==> src/rtl/core_seq_if.sv <==
// Shared instruction/data memory bus between the sequencer and the memory.
// Latency: wires only, no storage.
// Backpressure: the memory holds off the sequencer by withholding i_bus_ack.
interface core_seq_if #(
    parameter int XLEN = 32
);
    logic            o_bus_req;
    logic            o_bus_sel;
    logic            o_bus_we;
    logic            i_bus_ack;
    logic [XLEN-1:0] i_bus_rdata;

    // Sequencer side: drives the request, sees the completion.
    modport master (
        output o_bus_req, o_bus_sel, o_bus_we,
        input  i_bus_ack, i_bus_rdata
    );

    // Memory side: sees the request, drives the completion.
    modport slave (
        input  o_bus_req, o_bus_sel, o_bus_we,
        output i_bus_ack, i_bus_rdata
    );
endinterface

==> src/rtl/core_seq.sv <==
// Multi-cycle RV32I sequencer: fetch, execute, optional memory phase, commit once.
// Latency: 2 cycles for ALU/branch/jump, 3 cycles for load/store with a zero-wait bus.
// Backpressure: waits on i_bus_ack while requesting; traps after TIMEOUT unacked cycles.
module core_seq #(
    parameter int XLEN    = 32,
    parameter int TIMEOUT = 16,
    parameter int CNT_W   = 32
) (
    input  logic             i_clk,
    input  logic             i_rst,
    input  logic             i_run,
    input  logic             i_reg_w_en,
    core_seq_if.master       bus,
    output logic [XLEN-1:0]  o_ir,
    output logic             o_pc_we,
    output logic             o_reg_we,
    output logic [1:0]       o_state,
    output logic             o_trap,
    output logic [1:0]       o_trap_cause,
    output logic [CNT_W-1:0] o_instret
);
    typedef enum logic [1:0] {
        FETCH = 2'd0,
        EXEC  = 2'd1,
        MEM   = 2'd2,
        TRAP  = 2'd3
    } state_t;

    localparam logic [7:0]      WAIT_LAST = 8'(TIMEOUT - 1);
    localparam logic [XLEN-1:0] NOP       = XLEN'(32'h0000_0013);

    state_t     state, state_nxt;
    logic [7:0] wait_cnt;
    logic       req, sel, we, pc_we, reg_we;
    logic       ir_load, cnt_clr, cnt_inc;
    logic [1:0] cause_nxt;
    logic [6:0] opcode;
    logic       is_load, is_store, is_legal;

    assign opcode   = o_ir[6:0];
    assign is_load  = (opcode == 7'b0000011);
    assign is_store = (opcode == 7'b0100011);

    // Opcode legality check on the latched instruction.
    always_comb begin
        is_legal = 1'b0;
        case (opcode)
            7'b0010011, 7'b0110011, 7'b0100011, 7'b0000011, 7'b1101111,
            7'b1100111, 7'b1100011, 7'b0110111, 7'b0010111: is_legal = 1'b1;
            default:                                        is_legal = 1'b0;
        endcase
    end

    // Next-state, bus request and commit strobes; reset masks every strobe in its own cycle.
    always_comb begin
        state_nxt = state;
        req       = 1'b0;
        sel       = 1'b0;
        we        = 1'b0;
        pc_we     = 1'b0;
        reg_we    = 1'b0;
        ir_load   = 1'b0;
        cnt_clr   = 1'b0;
        cnt_inc   = 1'b0;
        cause_nxt = o_trap_cause;
        case (state)
            FETCH: begin
                req = i_run;
                if (i_run) begin
                    if (bus.i_bus_ack) begin
                        ir_load   = 1'b1;
                        cnt_clr   = 1'b1;
                        state_nxt = EXEC;
                    end else if (wait_cnt == WAIT_LAST) begin
                        cnt_clr   = 1'b1;
                        cause_nxt = 2'd1;
                        state_nxt = TRAP;
                    end else begin
                        cnt_inc = 1'b1;
                    end
                end
            end
            EXEC: begin
                if (!is_legal) begin
                    cause_nxt = 2'd2;
                    state_nxt = TRAP;
                end else if (is_load || is_store) begin
                    state_nxt = MEM;
                end else begin
                    pc_we     = 1'b1;
                    reg_we    = i_reg_w_en;
                    state_nxt = FETCH;
                end
            end
            MEM: begin
                req = 1'b1;
                sel = 1'b1;
                we  = is_store;
                if (bus.i_bus_ack) begin
                    pc_we     = 1'b1;
                    reg_we    = is_load & i_reg_w_en;
                    cnt_clr   = 1'b1;
                    state_nxt = FETCH;
                end else if (wait_cnt == WAIT_LAST) begin
                    cnt_clr   = 1'b1;
                    cause_nxt = 2'd1;
                    state_nxt = TRAP;
                end else begin
                    cnt_inc = 1'b1;
                end
            end
            default: begin
                state_nxt = TRAP;
            end
        endcase
        if (i_rst) begin
            req    = 1'b0;
            we     = 1'b0;
            pc_we  = 1'b0;
            reg_we = 1'b0;
        end
    end

    // State, instruction register, wait counter, trap cause and retire counter.
    always_ff @(posedge i_clk) begin
        if (i_rst) begin
            state        <= FETCH;
            o_ir         <= NOP;
            wait_cnt     <= 8'd0;
            o_trap_cause <= 2'd0;
            o_instret    <= '0;
        end else begin
            state        <= state_nxt;
            o_trap_cause <= cause_nxt;
            if (ir_load) begin
                o_ir <= bus.i_bus_rdata;
            end
            if (cnt_clr) begin
                wait_cnt <= 8'd0;
            end else if (cnt_inc) begin
                wait_cnt <= wait_cnt + 8'd1;
            end
            if (pc_we) begin
                o_instret <= o_instret + 1'b1;
            end
        end
    end

    assign bus.o_bus_req = req;
    assign bus.o_bus_sel = sel;
    assign bus.o_bus_we  = we;
    assign o_pc_we       = pc_we;
    assign o_reg_we      = reg_we;
    assign o_state       = state;
    assign o_trap        = (state == TRAP);
endmodule

==> src/flat_wrapper.sv <==
// flat-port wrapper written by rule: the top's interface ports become plain ports
module core_seq_flat 
#(
    parameter int XLEN    = 32,
    parameter int TIMEOUT = 16,
    parameter int CNT_W   = 32
)
  (i_clk, i_rst, i_run, i_reg_w_en, o_ir, o_pc_we, o_reg_we, o_state, o_trap, o_trap_cause, o_instret, bus_o_bus_req, bus_o_bus_sel, bus_o_bus_we, bus_i_bus_ack, bus_i_bus_rdata);
  core_seq_if #(.XLEN(XLEN)) bus_i ();
  input  logic i_clk;
  input  logic i_rst;
  input  logic i_run;
  input  logic i_reg_w_en;
  output logic [XLEN-1:0] o_ir;
  output logic o_pc_we;
  output logic o_reg_we;
  output logic [1:0] o_state;
  output logic o_trap;
  output logic [1:0] o_trap_cause;
  output logic [CNT_W-1:0] o_instret;
  output wire logic [$bits(bus_i.o_bus_req)-1:0] bus_o_bus_req;
  output wire logic [$bits(bus_i.o_bus_sel)-1:0] bus_o_bus_sel;
  output wire logic [$bits(bus_i.o_bus_we)-1:0] bus_o_bus_we;
  input wire logic [$bits(bus_i.i_bus_ack)-1:0] bus_i_bus_ack;
  input wire logic [$bits(bus_i.i_bus_rdata)-1:0] bus_i_bus_rdata;
  assign bus_o_bus_req = bus_i.o_bus_req;
  assign bus_o_bus_sel = bus_i.o_bus_sel;
  assign bus_o_bus_we = bus_i.o_bus_we;
  assign bus_i.i_bus_ack = bus_i_bus_ack;
  assign bus_i.i_bus_rdata = bus_i_bus_rdata;
  core_seq #(.XLEN(XLEN), .TIMEOUT(TIMEOUT), .CNT_W(CNT_W)) u_core (.i_clk(i_clk), .i_rst(i_rst), .i_run(i_run), .i_reg_w_en(i_reg_w_en), .bus(bus_i), .o_ir(o_ir), .o_pc_we(o_pc_we), .o_reg_we(o_reg_we), .o_state(o_state), .o_trap(o_trap), .o_trap_cause(o_trap_cause), .o_instret(o_instret));
endmodule
==> config.mk <==
export PLATFORM = ihp-sg13g2
export DESIGN_NAME = core_seq_flat
export DESIGN_NICKNAME = d
export VERILOG_FILES = /design/src/rtl/core_seq_if.sv /design/src/rtl/core_seq.sv /design/src/flat_wrapper.sv
export SDC_FILE = /design/constraint.sdc
export NUM_CORES = 1
export LEC_CHECK = 0
export BUFFER_PORTS_ARGS = -buffer_cell sg13g2_buf_2
export CAP_MARGIN = 20
export CELL_PAD_IN_SITES_DETAIL_PLACEMENT = 0
export CELL_PAD_IN_SITES_GLOBAL_PLACEMENT = 1
export CORE_AREA = 18 18 179 134
export CTS_CLUSTER_DIAMETER = 150
export DETAILED_ROUTE_END_ITERATION = 10
export DIE_AREA = 0 0 197 152
export PLACE_DENSITY = 0.78
export SETUP_SLACK_MARGIN = 0.02
export SLEW_MARGIN = 20
export SYNTH_ARGS = -nofsm -noshare
export SYNTH_HDL_FRONTEND = slang
export SYNTH_SLANG_ARGS = --single-unit
==> constraint.sdc <==
create_clock -name i_clk -period 1.3 [get_ports i_clk]
set_input_delay 0.065 -clock i_clk [delete_from_list [all_inputs] [get_ports i_clk]]
set_output_delay 0.065 -clock i_clk [all_outputs]
set_load 0.02 [all_outputs]
==> results of run 1 <==
## layout make-up
| cell class | instances | area share |
|---|---|---|
| Multi-Input combinational cell | 340 | 0.313 |
| Clock buffer | 28 | 0.0735 |
| Inverter | 9 | 0.00434 |
| Timing Repair Buffer | 244 | 0.227 |
| Tie cell | 76 | 0.0489 |
| Sequential cell | 76 | 0.331 |
| Clock inverter | 4 | 0.00193 |
## cell usage in the layout (no fill, tap or decap), drive strengths merged, types with 2 or more instances in the layout
master	n
or2	4
o21ai	2
and3	2
buf	243
and4	4
nand4	18
dlygate4sd3	29
nor3	8
nor4	4
nand2	75
inv	13
nor2	50
a21oi	66
tiehi	76
dfrbpq	76
nor2b	31
nand2b	5
a21o	3
mux2	33
xor2	8
and2	6
nand3	18
## flip-flops by register name (all words and copies together) (netlist names)
| register | flops |
|---|---|
| u_core.o_instret | 32 |
| u_core.o_ir | 32 |
| u_core.o_state | 2 |
| u_core.o_trap_cause | 2 |
| u_core.wait_cnt | 8 |
## routing by layer
metal	routed length (um)	up-vias	GRT usage
Metal5	0	-	0
Metal4	147	0	0
Metal3	7730	35	0.126
Metal2	9210	1751	0.188
Metal1	-	2162	-
## worst paths after layout
kind                                    startpoint                                 to  slack, ns
setup / recovery       u_core.o_ir[2]$_SDFFE_PP0P_                           o_reg_we      -0.03
hold / removal                  bus_i_bus_rdata[0]        u_core.o_ir[0]$_SDFFE_PP1P_       0.02
hold reg to reg       u_core.o_ir[15]$_SDFFE_PP0P_       u_core.o_ir[15]$_SDFFE_PP0P_       0.30
setup reg to reg  u_core.o_instret[5]$_SDFFE_PP0P_  u_core.o_instret[31]$_SDFFE_PP0P_       0.04
## repair_timing
action | CTS | global route
hold buffers | 29 | 0
pin swaps | 7 | 11
endpoints found under the hold margin | 29 | 0
resized for setup | 22 | 21
setup buffers | 12 | 21
setup endpoints to repair | 28 | 42
## logic make-up (layout without fill, tap and decap cells)
family | Yosys count | after routing
muxes | 33 | 33
xor gates and xnor gates | 8 | 8
other | 1 | 76
buffers and inverters | 47 | 285
DFF | 76 | 76
AOI/OAI and AO/OA | 73 | 73
and+or+nand+nor | 226 | 226
## where the power goes
| group | switching [uW] | internal [uW] | total, uW |
|---|---|---|---|
| Sequential | 23.4 | 3230 | 3250 |
| Clock | 813 | 1940 | 2760 |
| Combinational | 247 | 224 | 471 |
| Total | 1080 | 5400 | 6480 |
## critical path, cell delays in order (launching register included)
cell	delay, ns
dfrbpq_2	0.20
nor2b_1	0.08
o21ai_1	0.12
nand4_1	0.14
buf_2	0.12
a21oi_2	0.08
and3_1	0.15
buf_8	0.08
## stage by stage
stage               total power, uW  hold slack, ns  setup WS (ns)
detailed placement             3650           0.239       -0.00848
global route                   6680         0.00379         -0.106
floorplan                      3500           0.171         0.0225
global placement               3640           0.235       -0.00920
finish                         6480          0.0244        -0.0300
CTS                            6530         0.00222        -0.0585
==> impl_metrics.yaml, run 1 <==
timing:
  clock_skew_ns: 0.00694
  fin_crit_ns: 1.33
  tns_ns: -0.0300
  setup-violations-final: 1
  slew_headroom: 0.926
  rsz0062_at_grt: "yes"
  fin_ws_ns: -0.0300
  hold_viol: 0
  fmax_mhz: 752
  drv_fanout: 1
  worstMarginPinSlew_ns: 0.186
  post-route-period-util: 1.02
  drv_slew: 0
drt:
  ant_nets: 0
  wl_um: 17100
  drc_errors: 0
  routedWlPerCell_um: 22.0
  vias: 3948
  vias_per_cell: 5.08
  drt_first_pass_iters: 4
  drt_iter0_markers: 134
synth:
  synth_compound_area_frac: 0.108
  synth_flop_cell: "dfrbpq_1"
  synth_cell_type_count: 33
  synth_comb_area_leader: "simple AND/OR/NAND/NOR gates"
  synth_xor_area_frac: 0.0152
  synth_mux_area_frac: 0.0782
  avgSynthCellArea_um2: 16.5
  ys_seq_area_frac: 0.486
  yosys_warnings: 1
  synth_seq_cells: 76
  synth_area_mm2: 0.00766
  synthCells: 464
  netlist.area_leader.share: 0.486
  synth-simple-area-share: 0.254
  netlist_top_cells_count: "dfrbpq_1, nand2_1, nor2_1"
  yosysTopAreaCell: "dfrbpq_1"
  synth_most_common_cell: "dfrbpq_1"
  synthTopCellsByArea: "dfrbpq_1, mux2_1, nand2_1, a21oi_2, nor2_1"
worst_setup_path:
  cp-start-kind: "register"
  arrival_ns: 1.26
  endpoint_kind: "output port"
  worstPathMaxFanout: 4
  rr_worst_depth: 8
  cp_data_required_time_ns: 1.24
  critPathKind: "reg -> out"
die:
  core-area_mm2: 0.0182
  die_width_um: 197
  initial_utilization: 0.421
  tap_cells: 0
  ioPinCount: 111
  rows: 30
  dieArea_mm2: 0.0299
  die-height_um: 152
global_route:
  grt_start_max_net_pins: 17
  grt_pass1_vias: 4086
  grt_usage: 0.0767
  grt_pass1_wl_um: 26700
  antenna_found_initial: 0
  grt_overflow: 0
placed_design:
  port-buffer-count: 110
  dpl.hpwl_um: 13000
  gp_congestion: 0.560
  dpl.cell_count: 687
  place_area_mm2: 0.00947
pwr:
  ir_drop_uv: 8420
  power_leakage_uw: 0.507
  powerDensity_mw_per_mm2: 575
clock_network:
  clkTransAtPathRegs_ns: 0.03
  cts_tree: "built"
  clockBufferDepth: 2
  cts_buffers: 17
  clockRootBuffer: "buf_8"
  h-tree-depth: 4
  clk_latency_ns: 0.30
  clock-sinks: 76
cells_and_area:
  multi_input_area_mm2: 0.00353
  fin_util: 0.621
  seq_area_mm2: 0.00374
  nFillCells: 978
  final_cell_count_no_fill: 777
  drive_gt1_frac: 0.279
  diodes: 0
  fin_area_mm2: 0.0113
  syn2layout_area_growth_pct: 47.3
  nets: 801
worst_hold_path:
  hold_class: "in -> reg"
  min_path_cells: 3
run:
  cap_violations: 0
outcome:
  violations: "max-fanout violations, negative setup slack"
  status: "finished, violations left"
Power figures use the tool's default switching activity.
==> inputs of run 2 (changes only) <==
--- a/config.mk
+++ b/config.mk
@@ -13,7 +13,8 @@
 export CTS_CLUSTER_DIAMETER = 150
 export DETAILED_ROUTE_END_ITERATION = 10
 export DIE_AREA = 0 0 197 152
-export PLACE_DENSITY = 0.78
+export PLACE_DENSITY_LB_ADDON = 0.1
+export REMOVE_ABC_BUFFERS = 1
 export SETUP_SLACK_MARGIN = 0.02
 export SLEW_MARGIN = 20
 export SYNTH_ARGS = -nofsm -noshare
==> run 2 against run 1 <==
Net effect: the flow still finishes with violations (max-fanout violations, negative setup slack); combinational power is 0.8% higher; first-iteration DRC count shrank 5.2%; register-to-register slack worse by 0.05 ns; sequential power barely moved; sequential cell count unchanged; maximum frequency is 0.61% lower; count of clock-buffer cells in the layout decreased by 11; via count down 2.8%; routed wire length fell by 2.9%; global-route usage down 0.084 points; sequential share of layout area increased by 0.48 points; core utilization shrank 1.1 points; critical path type unchanged.
==> impl_metrics.yaml, run 2 (synthesis results as in run 1) <==
cells_and_area:
  fin_area_mm2: 0.0111
  fin_util: 0.610
  seq_area_mm2: 0.00373
  drive_gt1_frac: 0.257
  final_cell_mix: "buf_2, tiehi, nand2_1, dfrbpq_1, buf_1"
  multi_input_area_mm2: 0.00351
  reg_top3: "u_core.o_instret x32, u_core.o_ir x32, u_core.wait_cnt x8"
  diodes: 0
  nFillCells: 979
  syn2layout_area_growth_pct: 44.8
  nets: 789
  final_cell_count_no_fill: 754
  layout.cells.most_common: "buf_2"
drt:
  ant_nets: 0
  drc_errors: 0
  wl_um: 16600
  vias: 3839
  vias_per_cell: 5.09
  routedWlPerCell_um: 22.0
  drt_first_pass_iters: 4
  drt_iter0_markers: 127
timing:
  fin_crit_ns: 1.34
  setup-violations-final: 12
  whs_ns: 0.0237
  hold_viol: 0
  post-route-period-util: 1.03
  worstMarginPinSlew_ns: 0.245
  clock_skew_ns: 0.00478
  rsz0062_at_grt: "yes"
  fin_ws_ns: -0.0381
  drv_fanout: 1
  fmax_mhz: 747
  drv_slew: 0
  slew_headroom: 0.902
worst_setup_path:
  worstPathMaxFanout: 5
  reg2reg_slack_ns: -0.01
  rr_startpoint: "u_core.o_ir[6]$_SDFFE_PP0P_"
  rr_worst_depth: 9
  critPathKind: "reg -> out"
  endpoint_kind: "output port"
  cp-start-kind: "register"
  r2r_end: "u_core.o_instret[20]$_SDFFE_PP0P_"
  arrival_ns: 1.27
  cp_data_required_time_ns: 1.24
pwr:
  p_comb_frac: 0.075
  ir_drop_uv: 11300
  swShare: 0.165
  powerDensity_mw_per_mm2: 573
  p_int_uw: 5310
  p_seq_frac: 0.512
  clock_power_share: 0.413
  p_switching_uw: 1050
  power_leakage_uw: 0.517
placed_design:
  dpl.hpwl_um: 12900
  dpl.cell_count: 691
  port-buffer-count: 110
  gp_congestion: 0.546
  place_area_mm2: 0.00948
die:
  initial_utilization: 0.421
  die_width_um: 197
  tap_cells: 0
  rows: 30
  dieArea_mm2: 0.0299
  die-height_um: 152
  ioPinCount: 111
  core-area_mm2: 0.0182
worst_hold_path:
  min_path_cells: 3
  hold_end: "u_core.o_ir[0]$_SDFFE_PP1P_"
  min_from: "bus_i_bus_rdata[0]"
  hold_class: "in -> reg"
clock_network:
  clkTransAtPathRegs_ns: 0.03
  h-tree-depth: 4
  clockBufferDepth: 2
  clockRootBuffer: "buf_8"
  cts_buffers: 17
  cts_tree: "built"
  clock-sinks: 76
  clk_latency_ns: 0.29
run:
  cap_violations: 0
global_route:
  grt_usage: 0.0758
  grt_start_max_net_pins: 17
  grt_overflow: 0
  grt_pass1_vias: 4076
  antenna_found_initial: 0
  grt_pass1_wl_um: 26300
outcome:
  status: "finished, violations left"
  violations: "max-fanout violations, negative setup slack"
run 2: final cells by class:
type                            instances  share of cell area
Sequential cell                        76               0.336
Clock buffer                           17              0.0676
Timing Repair Buffer                  232               0.224
Clock inverter                          4             0.00196
Tie cell                               76              0.0497
Inverter                                9             0.00442
Multi-Input combinational cell        340               0.316
run 2: repair_timing:
item	CTS	global route
hold buffers	30	0
setup buffers	9	7
endpoints found under the setup margin	13	39
resized for setup	17	13
hold endpoints to repair	30	0
pin swaps	13	8
run 2: worst max-delay path: stages, from the launching register on:
cell      delay [ns]
dfrbpq_1        0.25
nand2_1         0.08
o21ai_1         0.06
nand4_1         0.17
buf_8           0.12
a21oi_2         0.07
and3_1          0.14
buf_8           0.08
run 2: how the worst max path moves through the flow:
stage | slack [ns] | end | start | cells past startpoint
after floorplan | -1.37 | o_reg_we | u_core.o_state[0]$_SDFFE_PP0P_ | 5
after global placement | 0.02 | u_core.o_instret[27]$_SDFFE_PP0P_ | u_core.o_instret[7]$_SDFFE_PP0P_ | 7
after detailed placement | -0.008 | u_core.o_instret[27]$_SDFFE_PP0P_ | u_core.o_instret[7]$_SDFFE_PP0P_ | 7
after CTS | -0.08 | o_reg_we | u_core.o_ir[2]$_SDFFE_PP0P_ | 7
after global routing | -0.17 | o_reg_we | u_core.o_ir[4]$_SDFFE_PP1P_ | 7
final | -0.04 | o_reg_we | u_core.o_ir[6]$_SDFFE_PP0P_ | 7
run 2: power by group through the flow:
stage,Clock (uW),Combinational [uW],Sequential [uW]
floorplan,0,138,3310
global placement,0,365,3280
detailed placement,0,367,3280
CTS,2680,440,3250
global route,2780,523,3260
finish,2620,475,3250
run 2: per-stage QoR:
step / power [uW] / setup slack [ns] / TNS (ns)
2_1_floorplan: 3450 / -1.37 / -39.75
6_report: 6350 / -0.0381 / -0.0728
3_5_place_dp: 3650 / -0.00802 / -0.00802
4_1_cts: 6370 / -0.0762 / -0.538
5_1_grt: 6560 / -0.168 / -2.56
3_3_place_gp: 3640 / 0.0204 / 0
run 2: layer usage:
layer	GRT usage	vias up	routed length [um]
Metal5	0	-	0
Metal4	0	0	171
Metal3	0.133	38	7970
Metal2	0.175	1675	8450
Metal1	-	2126	-
